**src/rtl/imem_arbiter.sv**
```systemverilog
// Shares the instruction-memory read port between fetch (F) and debug (D) requesters.
// Build option IMEM_ARB_FETCH_PRIO_EN: fixed F priority with a D starvation guard.
module imem_arbiter #(
    parameter int ADDR_WIDTH = 32,
    parameter int DATA_WIDTH = 32,
    parameter int MEM_DEPTH  = 1024
) (
    input  logic                  clk,
    input  logic                  reset_n,
    input  logic                  f_req_valid,
    input  logic [ADDR_WIDTH-1:0] f_req_addr,
    output logic                  f_req_ready,
    output logic                  f_rsp_valid,
    output logic [DATA_WIDTH-1:0] f_rsp_data,
    output logic                  f_rsp_err,
    input  logic                  f_rsp_ready,
    input  logic                  d_req_valid,
    input  logic [ADDR_WIDTH-1:0] d_req_addr,
    output logic                  d_req_ready,
    output logic                  d_rsp_valid,
    output logic [DATA_WIDTH-1:0] d_rsp_data,
    output logic                  d_rsp_err,
    input  logic                  d_rsp_ready,
    output logic [ADDR_WIDTH-1:0] mem_addr,
    input  logic [DATA_WIDTH-1:0] mem_rdata
);
    typedef enum logic { PORT_F = 1'b0, PORT_D = 1'b1 } port_e;

    localparam logic [ADDR_WIDTH:0] ADDR_LIMIT = (ADDR_WIDTH+1)'(MEM_DEPTH * 4);

    logic                  inflight_q, inflight_d;
    logic                  hold_q, hold_d;
    logic                  err_q, err_d;
    logic [DATA_WIDTH-1:0] hold_data_q, hold_data_d;
    port_e                 rsp_port_q, rsp_port_d;
    port_e                 last_grant_q, last_grant_d;
    logic [ADDR_WIDTH-1:0] mem_addr_q;

    logic                  busy, rsp_fire, slot_free, accept, win_err;
    port_e                 winner;
    logic [ADDR_WIDTH-1:0] win_addr;
    logic [DATA_WIDTH-1:0] rsp_word;

    assign busy      = inflight_q | hold_q;
    assign rsp_word  = hold_q ? hold_data_q : (err_q ? '0 : mem_rdata);
    assign rsp_fire  = busy & ((rsp_port_q == PORT_F) ? f_rsp_ready : d_rsp_ready);
    // Gated by reset_n so nothing is accepted while reset is held.
    assign slot_free = reset_n & (~busy | rsp_fire);

`ifdef IMEM_ARB_FETCH_PRIO_EN
    logic [3:0] starve_q, starve_d;

    always_comb begin
        starve_d = starve_q;
        if (accept) begin
            if (winner == PORT_D)  starve_d = '0;
            else if (d_req_valid)  starve_d = starve_q + 4'd1;
        end
    end

    always_ff @(posedge clk or negedge reset_n) begin
        if (!reset_n) starve_q <= '0;
        else          starve_q <= starve_d;
    end
`endif

    always_comb begin
        winner = PORT_F;
        if (f_req_valid && d_req_valid) begin
`ifdef IMEM_ARB_FETCH_PRIO_EN
            winner = (starve_q == 4'd8) ? PORT_D : PORT_F;
`else
            winner = (last_grant_q == PORT_F) ? PORT_D : PORT_F;
`endif
        end else if (d_req_valid) begin
            winner = PORT_D;
        end
    end

    assign accept      = slot_free & (f_req_valid | d_req_valid);
    assign f_req_ready = slot_free & f_req_valid & (winner == PORT_F);
    assign d_req_ready = slot_free & d_req_valid & (winner == PORT_D);
    assign win_addr    = (winner == PORT_F) ? f_req_addr : d_req_addr;
    assign win_err     = (win_addr[1:0] != 2'b00) || ({1'b0, win_addr} >= ADDR_LIMIT);
    // The address is still presented for an erroring request; its read data is discarded.
    assign mem_addr    = accept ? win_addr : mem_addr_q;

    always_comb begin
        f_rsp_valid = 1'b0;
        f_rsp_data  = '0;
        f_rsp_err   = 1'b0;
        d_rsp_valid = 1'b0;
        d_rsp_data  = '0;
        d_rsp_err   = 1'b0;
        if (rsp_port_q == PORT_F) begin
            f_rsp_valid = busy;
            f_rsp_data  = busy ? rsp_word : '0;
            f_rsp_err   = busy & err_q;
        end else begin
            d_rsp_valid = busy;
            d_rsp_data  = busy ? rsp_word : '0;
            d_rsp_err   = busy & err_q;
        end
    end

    // NOTE: every next-state variable gets its hold value first, so no path can infer a latch.
    always_comb begin
        inflight_d   = inflight_q;
        hold_d       = hold_q;
        hold_data_d  = hold_data_q;
        err_d        = err_q;
        rsp_port_d   = rsp_port_q;
        last_grant_d = last_grant_q;
        if (accept) begin
            inflight_d   = 1'b1;
            hold_d       = 1'b0;
            err_d        = win_err;
            rsp_port_d   = winner;
            last_grant_d = winner;
        end else if (rsp_fire) begin
            inflight_d = 1'b0;
            hold_d     = 1'b0;
        end else if (inflight_q) begin
            // Consumer stalled: freeze the word before the memory output moves on.
            inflight_d  = 1'b0;
            hold_d      = 1'b1;
            hold_data_d = rsp_word;
        end
    end

    // NOTE: state registers use non-blocking assignments; all decisions are made in always_comb.
    always_ff @(posedge clk or negedge reset_n) begin
        if (!reset_n) begin
            inflight_q   <= 1'b0;
            hold_q       <= 1'b0;
            hold_data_q  <= '0;
            err_q        <= 1'b0;
            rsp_port_q   <= PORT_F;
            last_grant_q <= PORT_D;
            mem_addr_q   <= '0;
        end else begin
            inflight_q   <= inflight_d;
            hold_q       <= hold_d;
            hold_data_q  <= hold_data_d;
            err_q        <= err_d;
            rsp_port_q   <= rsp_port_d;
            last_grant_q <= last_grant_d;
            mem_addr_q   <= mem_addr;
        end
    end
endmodule

```
**config.mk**
```make
export PLATFORM = ihp-sg13g2
export DESIGN_NAME = imem_arbiter
export DESIGN_NICKNAME = d
export VERILOG_FILES = /design/src/rtl/imem_arbiter.sv
export SDC_FILE = /design/constraint.sdc
export NUM_CORES = 1
export LEC_CHECK = 0
export ABC_AREA = 1
export BUFFER_PORTS_ARGS = -buffer_cell sg13g2_buf_2
export CAP_MARGIN = 20
export CORE_ASPECT_RATIO = 1.25
export CORE_MARGIN = 18
export CORE_UTILIZATION = 36
export CTS_CLUSTER_DIAMETER = 150
export DETAILED_ROUTE_END_ITERATION = 6
export GPL_TIMING_DRIVEN = 0
export SYNTH_ARGS = -nofsm -noshare
export SYNTH_HDL_FRONTEND = slang
export SYNTH_SLANG_ARGS = --single-unit
```
**constraint.sdc**
```tcl
create_clock -name clk -period 1.4 [get_ports clk]
set_input_delay 0.14 -clock clk [delete_from_list [all_inputs] [get_ports clk]]
set_output_delay 0.14 -clock clk [all_outputs]
set_load 0.005 [all_outputs]
```
**ihp-sg13g2_excerpts/config.mk**
```make
# Some lines of ihp-sg13g2/config.mk
# The design's config.mk overrides what is set with ?=.
export DONT_USE_CELLS += \
sg13g2_lgcp_1 \
sg13g2_sighold \
sg13g2_slgcp_1 \
sg13g2_dfrbp_2
export IO_PLACER_V ?= Metal2
export IO_PLACER_H ?= Metal3
export CORE_MARGIN ?= 17.5
export PLACE_DENSITY ?= 0.65
export MIN_ROUTING_LAYER    ?= Metal2
export MAX_ROUTING_LAYER    ?= Metal5
```
**ihp-sg13g2_excerpts/tech.lef**
```lef
# Some lines of ihp-sg13g2/lef/sg13g2_tech.lef
LAYER Metal2
  TYPE ROUTING ;
  DIRECTION VERTICAL ;
  PITCH 0.48 ;
  WIDTH 0.20 ;
END Metal2
LAYER Metal3
  TYPE ROUTING ;
  DIRECTION HORIZONTAL ;
  PITCH 0.42 ;
  WIDTH 0.20 ;
END Metal3
LAYER Metal4
  TYPE ROUTING ;
  DIRECTION VERTICAL ;
  PITCH 0.48 ;
  WIDTH 0.20 ;
END Metal4
LAYER Metal5
  TYPE ROUTING ;
  DIRECTION HORIZONTAL ;
  PITCH 0.42 ;
  WIDTH 0.20 ;
END Metal5
# Some lines of ihp-sg13g2/lef/sg13g2_stdcell.lef
SITE CoreSite
  CLASS CORE ;
  SIZE 0.48 BY 3.78 ;
END CoreSite
```
**ihp-sg13g2_excerpts/setRC.tcl**
```tcl
# Some lines of ihp-sg13g2/setRC.tcl
# Resistance in kohm and capacitance in pF, per um of wire. Final timing uses extracted values instead.
set_layer_rc -layer Metal2 -resistance 2.53519E-03 -capacitance 1.69121E-04
set_layer_rc -layer Metal3 -resistance 1.54329E-03 -capacitance 1.82832E-04
set_layer_rc -layer Metal4 -resistance 6.31424E-04 -capacitance 1.66454E-04
set_layer_rc -layer Metal5 -resistance 6.84051E-04 -capacitance 8.57431E-05
set_wire_rc -signal -resistance 2.07259E-03 -capacitance 1.73072E-04
set_wire_rc -clock -resistance 2.48603E-03 -capacitance 1.44812E-04
```
**ihp-sg13g2_excerpts/cells.lib**
```liberty
/* Excerpt of the cell library that the flow read, with its values unchanged. It holds, for a
   selection of cell families, the type with the most total area after synthesis. Some cells of the
   worst setup path after synthesis are included. Delay tables are given for some arcs of that path,
   cut to the rows and columns near its slews and loads. Further tables are examples, with their
   first few index points only. Other cells, attributes and tables are omitted. */
/* ihp-sg13g2/lib/sg13g2_stdcell_typ_1p20V_25C.lib */
library (sg13g2_stdcell_typ_1p20V_25C) {
  delay_model : table_lookup;
  capacitive_load_unit (1,pf);
  leakage_power_unit : "1pW";
  time_unit : "1ns";
  voltage_unit : "1V";
  nom_temperature : 25;
  nom_voltage : 1.2;
  operating_conditions (sg13g2_stdcell_typ_1p20V_25C) {
    process : 1;
    temperature : 25;
    voltage : 1.2;
  }
  lu_table_template (TIMING_DELAY_7x7ds1) {
    variable_1 : input_net_transition;
    variable_2 : total_output_net_capacitance;
  }
  power_lut_template (passive_POWER_7x1ds1) {
    variable_1 : input_transition_time;
  }
  cell (sg13g2_a22oi_1) {
    area : 10.8486;
    cell_leakage_power : 138.865;
    pin (Y) {
      direction : "output";
      function : "!((A1*A2)+(B1*B2))";
    }
    pin (A1) {
      direction : "input";
      capacitance : 0.00310361;
      rise_capacitance : 0.00308057;
      fall_capacitance : 0.00312665;
    }
    pin (A2) {
      direction : "input";
      capacitance : 0.00309569;
      rise_capacitance : 0.00314706;
      fall_capacitance : 0.00304433;
    }
    pin (B1) {
      direction : "input";
      capacitance : 0.00303787;
      rise_capacitance : 0.00317505;
      fall_capacitance : 0.0029007;
    }
    pin (B2) {
      direction : "input";
      capacitance : 0.00301539;
      rise_capacitance : 0.00307879;
      fall_capacitance : 0.002952;
    }
  }
  cell (sg13g2_buf_2) {
    area : 9.072;
    pin (X) {
      direction : "output";
      function : "A";
      timing () {
        related_pin : "A";
        timing_sense : positive_unate;
        timing_type : combinational;
        cell_fall (TIMING_DELAY_7x7ds1) {
          index_1 ("0.0186, 0.0966, 0.174");
          index_2 ("0.001, 0.0468");
          values ( \
            "0.0610477, 0.122568", \
            "0.0973287, 0.160149", \
            "0.121182, 0.185907" \
          );
        }
      }
    }
    pin (A) {
      direction : "input";
      capacitance : 0.00261926;
      rise_capacitance : 0.002663;
      fall_capacitance : 0.00257552;
    }
  }
  cell (sg13g2_dfrbpq_1) {
    area : 48.9888;
    cell_leakage_power : 510.516;
    pin (Q) {
      direction : "output";
      function : "IQ";
      timing () {
        related_pin : "CLK";
        timing_sense : non_unate;
        timing_type : rising_edge;
        cell_rise (TIMING_DELAY_7x7ds1) {
          index_1 ("0.0186, 0.0966");
          index_2 ("0.001, 0.0234");
          values ( \
            "0.156312, 0.221556", \
            "0.193883, 0.259702" \
          );
        }
      }
    }
    pin (CLK) {
      direction : "input";
      capacitance : 0.00276968;
      rise_capacitance : 0.00296935;
      fall_capacitance : 0.00253673;
      internal_power () {
        rise_power (passive_POWER_7x1ds1) {
          index_1 ("0.0186, 0.0966");
          values ( \
            "0.0110468, 0.0106605" \
          );
        }
      }
    }
    pin (D) {
      direction : "input";
      capacitance : 0.00141962;
      rise_capacitance : 0.00140953;
      fall_capacitance : 0.00142972;
    }
    pin (RESET_B) {
      direction : "input";
      capacitance : 0.00508666;
      rise_capacitance : 0.00509659;
      fall_capacitance : 0.00507838;
    }
    ff (IQ,IQN) {
      clear : "RESET_B'";
      clocked_on : "CLK";
      next_state : "D";
    }
  }
  cell (sg13g2_nand2_1) {
    area : 7.2576;
    cell_leakage_power : 81.2456;
    pin (Y) {
      direction : "output";
      function : "!(A*B)";
    }
    pin (A) {
      direction : "input";
      capacitance : 0.00288593;
      rise_capacitance : 0.00292764;
      fall_capacitance : 0.00284422;
    }
    pin (B) {
      direction : "input";
      capacitance : 0.00297812;
      rise_capacitance : 0.00309603;
      fall_capacitance : 0.0028602;
    }
  }
  cell (sg13g2_nand3_1) {
    area : 9.072;
    pin (Y) {
      direction : "output";
      function : "!(A*B*C)";
      timing () {
        related_pin : "A";
        timing_sense : negative_unate;
        timing_type : combinational;
        cell_fall (TIMING_DELAY_7x7ds1) {
          index_1 ("0.0186, 0.0966");
          index_2 ("0.001, 0.0234");
          values ( \
            "0.0439296, 0.180243", \
            "0.0694206, 0.217081" \
          );
        }
      }
    }
    pin (A) {
      direction : "input";
      capacitance : 0.00287977;
      rise_capacitance : 0.00291574;
      fall_capacitance : 0.0028438;
    }
    pin (B) {
      direction : "input";
      capacitance : 0.00300949;
      rise_capacitance : 0.00311491;
      fall_capacitance : 0.00290407;
    }
    pin (C) {
      direction : "input";
      capacitance : 0.00297917;
      rise_capacitance : 0.00310025;
      fall_capacitance : 0.00285809;
    }
  }
  cell (sg13g2_nor2_1) {
    area : 7.2576;
    cell_leakage_power : 82.9235;
    pin (Y) {
      direction : "output";
      function : "!(A+B)";
    }
    pin (A) {
      direction : "input";
      capacitance : 0.00304068;
      rise_capacitance : 0.00301218;
      fall_capacitance : 0.00306918;
    }
    pin (B) {
      direction : "input";
      capacitance : 0.00291906;
      rise_capacitance : 0.00299277;
      fall_capacitance : 0.00284534;
    }
  }
  cell (sg13g2_nor2_2) {
    area : 10.8864;
    pin (Y) {
      direction : "output";
      function : "!(A+B)";
      timing () {
        related_pin : "A";
        timing_sense : negative_unate;
        timing_type : combinational;
        cell_fall (TIMING_DELAY_7x7ds1) {
          index_1 ("0.0186, 0.0966");
          index_2 ("0.001, 0.0234");
          values ( \
            "0.0236448, 0.0508169", \
            "0.0488899, 0.091966" \
          );
        }
      }
    }
    pin (A) {
      direction : "input";
      capacitance : 0.00580332;
      rise_capacitance : 0.0057576;
      fall_capacitance : 0.00584904;
    }
    pin (B) {
      direction : "input";
      capacitance : 0.00560432;
      rise_capacitance : 0.00575112;
      fall_capacitance : 0.00545751;
    }
  }
  cell (sg13g2_o21ai_1) {
    area : 9.072;
    cell_leakage_power : 126.64;
    pin (Y) {
      direction : "output";
      function : "!((A1+A2)*B1)";
      timing () {
        related_pin : "A1";
        timing_sense : negative_unate;
        timing_type : combinational;
        cell_rise (TIMING_DELAY_7x7ds1) {
          index_1 ("0.0186, 0.0966");
          index_2 ("0.001, 0.0234");
          values ( \
            "0.0668415, 0.223627", \
            "0.0953483, 0.256032" \
          );
        }
      }
    }
    pin (A1) {
      direction : "input";
      capacitance : 0.00337155;
      rise_capacitance : 0.00346418;
      fall_capacitance : 0.00327892;
    }
    pin (A2) {
      direction : "input";
      capacitance : 0.0033406;
      rise_capacitance : 0.00352754;
      fall_capacitance : 0.00315366;
    }
    pin (B1) {
      direction : "input";
      capacitance : 0.00320963;
      rise_capacitance : 0.00329962;
      fall_capacitance : 0.00311964;
    }
  }
}
```
Word-level counts from Yosys, hierarchy flattened
Cells that the tools add are included.
- $lt $le $gt $ge: 1
- mux-type cells: 19
- bitwise gates (word level): 15
- reduce and logical (&&, ||, !) cells: 5
- operators with widths (kind ; count):
    two-way mux 32 bit ; 7
    greater-or-equal comparator 32 x 13 -> 1 bit, second input constant ; 1
    two-way mux 1 bit ; 12
    AND 1 bit ; 8
    NOT 1 bit ; 4
    bitwise OR 1 bit ; 3
    AND reduction 3 bit ; 1
    nonzero test 3 bit ; 1
    nonzero test 2 bit ; 1
    logical AND 1 bit ; 1
    logical OR 1 bit ; 1
- register bits after elaboration: 69
- input bits: 102
- output and inout port bits: 102
- logic and storage cells: 47

Longest topological paths before layout
- word-level depth: 7
- depth in mapped cells: 11
- depth with buffers taken out: 10

Worst setup path after synthesis
Ideal clock, no wire load.
- path kind: register -> register
- start: reg hold_q
- end: reg mem_addr_q[17]
- library setup time: 0.143 ns
- arrival time: 0.953 ns
- slack: 0.304 ns
- stages on the path, launching flop included: 11
- path buffers: 4
- cell sequence: dfrbpq_1 buf_4 nor2_2 nor2_2 nand2_1 nand3b_1 nand3_1 buf_2 buf_4 buf_8 o21ai_1
- longest elaborated chain between the ends: 6
- elaborated cells between the ends (all ways): 7
- classes of those cells: mux (1); bitwise (6)
- RTL lines (what ; line ; RTL):
    from (decl) ; 32 ; logic hold_q, hold_d;
    from (signal assigned) ; 143 ; hold_q <= hold_d;
    bitwise OR 1 bit (*) ; 44 ; assign busy = inflight_q | hold_q;
    AND 1 bit or NOT 1 bit (tied branches) ; 46, 48 ;
    bitwise OR 1 bit (*) ; 48 ; assign slot_free = reset_n & (~busy | rsp_fire);
    AND 1 bit (*) ; 48 ;
    AND 1 bit (*) ; 80 ; assign accept = slot_free & (f_req_valid | d_req_valid);
    two-way mux 32 bit (*) ; 86 ; assign mem_addr = accept ? win_addr : mem_addr_q;
    net mem_addr[17] ; 24 ; output logic [ADDR_WIDTH-1:0] mem_addr,
    to (signal assigned) ; 148 ; mem_addr_q <= mem_addr;
    to (decl) ; 37 ; logic [ADDR_WIDTH-1:0] mem_addr_q;
The timed path passes the listed nets; every way through them passes the cells marked *.
A chain may end at the register's enable or synchronous reset.

Worst setup path in the final report
- start: reg hold_q
- end: out mem_addr[13]
- longest elaborated chain between the ends: 6
- elaborated cells between the ends (all ways): 7
- classes of those cells: mux (1); bitwise (6)
- RTL lines (what ; line):
    bitwise OR 1 bit (*) ; 44
    AND 1 bit or NOT 1 bit (tied branches) ; 46, 48
    bitwise OR 1 bit (*) ; 48
    AND 1 bit (*) ; 48
    AND 1 bit (*) ; 80
    two-way mux 32 bit (*) ; 86
    to (decl) ; 24
Every way passes the cells marked *; elsewhere a longest branch is shown, timed or not.

Use of the excerpt's cells after synthesis
- cells by type (cell ; count ; area of all instances (µm²)):
    dfrbpq_1 ; 69 ; 3380.2
    nand2_1 ; 105 ; 762.0
    nor2_1 ; 77 ; 558.8
    o21ai_1 ; 60 ; 544.3
    a22oi_1 ; 32 ; 347.2
    buf_2 ; 13 ; 117.9
    nand3_1 ; 10 ; 90.7
    nor2_2 ; 3 ; 32.7
    types not in the excerpt (12) ; 94 ; 867.3
    total ; 463 ; 6701.2

Cell delays on the worst setup path before layout
Ideal clock, no wire load.
- path kind: register -> register
- clock arrival at the launching flip-flop: 0.0000 ns
- arc by arc (cell ; timing arc ; edges ; slew at the input (ns) ; load capacitance (pF) ; arc delay (ns)):
    dfrbpq_1 ; CLK to Q ; rise to rise ; 0.0000 ; 0.0039 ; 0.1557
    buf_4 ; A to X ; rise to rise ; 0.0281 ; 0.0219 ; 0.0930
    nor2_2 ; A to Y ; rise to fall ; 0.0393 ; 0.0131 ; 0.0473
    nor2_2 ; B to Y ; fall to rise ; 0.0349 ; 0.0108 ; 0.0666
    nand2_1 ; A to Y ; rise to fall ; 0.0647 ; 0.0058 ; 0.0660
    nand3b_1 ; C to Y ; fall to rise ; 0.0527 ; 0.0058 ; 0.0601
    nand3_1 ; A to Y ; rise to fall ; 0.0507 ; 0.0026 ; 0.0643
    buf_2 ; A to X ; fall to fall ; 0.0520 ; 0.0167 ; 0.0978
    buf_4 ; A to X ; fall to fall ; 0.0393 ; 0.0472 ; 0.1045
    buf_8 ; A to X ; fall to fall ; 0.0504 ; 0.0328 ; 0.0895
    o21ai_1 ; A1 to Y ; fall to rise ; 0.0288 ; 0.0064 ; 0.1086
- arrival time: 0.9534 ns
- required time: 1.2574 ns
- slack: 0.3040 ns

==> run summary <==
FF/Latch Area = 3386 µm²
Reg2reg setup slack = -250 ps
Critical Path RT = 1260 ps
DRC Markers = 0
HP Start = f_req_addr[5]
Worst slew margin = 0.9068
Vias = 4637
Crit Path Max Fanout = 8
DR pass1 iterations = 4
Clock Path Buffers = 2
Slowest stage delay, CP = 180 ps
Setup crit start kind = register
Critical Path Slowest Stage Cell = dfrbpq_2
FF-to-FF End = mem_addr_q[10]
IO Port Bufs = 202
Net Count, Synth = 565
RSZ-0062 raised after global routing = yes
Pleak = 526.8 nW
CP Class = register to output port
Most frequent cell after synthesis = nand2_1
ANT nets after route = 0
Row count = 40
CTS tree = done
I/O pins = 204
Chip width = 158.0 µm
Initial antenna violation count = 0
Detailed Route Iter0 Violations = 207
Mapped Area = 6702 µm²
GR Overflow Total = 0
Finish-stage setup viols = 37
Filler cell count = 970
Synth Flop Type = dfrbpq_1
Footprint of the multi-input gates = 3014 µm²
Total GRT Usage = 0.09228
Drt via density = 5.379
Max-fanout violation count = 1
CTS clk-pin slew, worst paths = 30 ps
Area grow syn2layout = 71.74%
Dpl ws = -448.4 ps
Synth top area cells = dfrbpq_1, nand2_1, nor2_1
Worst-margin pin slew = 233.6 ps
Post-route clock period utilization = 1.201
Routed WL = 22.17 mm
CTS root buffer = buf_8
Tmin final = 1681 ps
Power Density = 893.5 nW/µm²
Initial core utilization = 0.3650
TNS Setup = -8574 ps
Min-delay worst type = primary input to register
Ys Warns = 1
Crit end category = output port
Synthesized area per cell = 14.48 µm²
Path depth of the worst reg2reg path = 16
Post-synth top cells = nand2_1, nor2_1, dfrbpq_1, o21ai_1, a22oi_1
# hold bufs at CTS = 0
Slack of the critical path = -280.8 ps
Final #Nets = 955
TAP cells = 0
Clk Latency, worst-skew pair = 300 ps
Clock sink count = 69
Largest net degree at the start of global routing = 17
Core area = 18360 µm²
Fraction of layout cells with a size suffix above 1 = 0.3898
Outcome = finished with violations
Final Hold Viols = 0
Fin cells = 862
Worst Hold End = mem_addr_q[5]
Yosys top cell by area = dfrbpq_1
Worst hold path stage count = 3
Worst Path Buf+Inv = 7
Gate Count Post-Synth = 463
Vias in the first global route = 4480
Routability Congestion = 0.5925
Synth top area share = 0.5044
Antenna cells = 0
Die H = 188.6 µm
PnR Total Power = 0.01029 W
WP data arrival = 1540 ps
Post-synthesis sequential area ratio = 0.5044
Family with the most delay on the worst path = buffers and inverters
Core Util, Final = 0.6269
Peak supply drop = 0.03101 V
Average wire per standard cell = 25.72 µm
Max Transition Viols Final = 0
FMAX = 0.5949 GHz
Violations in the final reports = max-fanout violations, negative setup slack
H-tree depth = 4
Global-route wire length before repair = 30.75 mm
DP Cell Count = 702
Fin Clk Skew = 7.518 ps
Seq cells post-synth = 69
HPWL after DPL = 16.20 mm
Max-Cap Viols = 0
CTS Buf Count = 17
Worst path cell trace = nor2_2 > nor2_2 > nand2_2 > nand3b_1 > buf_1 > nand3_1 > buf_2 > buf_8 > buf_16 > buf_16 > nand2_2 > o21ai_1 > buf_1 > buf_2
R2R Path Start = hold_q
Post-synth cell types = 20
Die area = 29800 µm²
-- power breakdown --
group,internal (W),total (W),switching [W]
clock,0.00173,0.00245,0.000717
combinational,0.00195,0.00377,0.00182
sequential,0.00384,0.00407,0.000228
-- final cells by class --
| type | count | area share |
|---|---|---|
| timing repair buffer | 374 | 0.3195 |
| sequential | 69 | 0.2941 |
| multi-input combinational | 345 | 0.2618 |
| clock buffer | 17 | 0.06510 |
| buffer | 30 | 0.04477 |
| inverter | 16 | 0.009458 |
| clock inverter | 11 | 0.005202 |
-- flip-flops by register name, summed over array words and instances, names as in the netlist --
name          cells
err_q             1
hold_data_q      32
hold_q            1
inflight_q        1
last_grant_q      1
mem_addr_q       32
rsp_port_q        1
-- worst min-delay path, stage by stage --
cell	delay [ps]
buf_2	60
a21oi_1	70
o21ai_1	60
-- metrics by stage --
| step | cell area [µm²] | hold slack (ps) |
|---|---|---|
| after global routing | 11510 | 69.73 |
| after detailed placement | 8803 | 281.1 |
| final | 11510 | 82.51 |
| after CTS | 10840 | 59.44 |
| after floorplan | 6702 | 237.0 |
| after global placement | 8535 | 280.0 |
-- cells in the final DEF (no fill, tap or decap), drive strengths merged --
cell / count
nor2b: 10
a21oi: 12
nand2b: 27
nor2: 80
a22oi: 32
dfrbpq: 69
o21ai: 60
mux2: 6
nand2: 107
buf: 421
inv: 27
nand3: 10
nand3b: 1
-- per-layer routing --
layer	track usage	wire length [µm]	vias to the layer above
Metal1	-	-	2367
Metal3	0.1406	9450	90
Metal4	0.0004407	451	0
Metal2	0.2365	12270	2180
Metal5	0	0	-
-- logic make-up (layout without fill, tap and decap cells) --
logic type             after synthesis  in the layout  share of synthesized area
buffers and inverters               49            448                    0.05848
multiplexers                         6              6                    0.01625
AND/OR/NAND/NOR                    235            235                     0.2708
flip-flops                          69             69                     0.5044
AO/OA/AOI/OAI                      104            104                     0.1501
-- worst max-delay path by stage --
stage | cells after the start | end | slack, ps | from
after CTS | 13 | mem_addr[20] | -250 | hold_q
after detailed placement | 11 | mem_addr[18] | -450 | reset_n
after floorplan | 10 | mem_addr_q[17] | 300 | hold_q
after global placement | 7 | mem_addr[16] | -450 | reset_n
final | 14 | mem_addr[13] | -280 | hold_q
after global routing | 16 | mem_addr_q[10] | -400 | last_grant_q
-- repair_timing --
| action | in CTS | in global routing |
|---|---|---|
| pin swaps | 58 | 53 |
| hold endpoints to repair | 0 | 0 |
| gates resized for setup | 94 | 62 |
| endpoints found under the setup margin | 143 | 138 |
| setup buffers | 97 | 49 |
(Power assumes the default switching activity.)
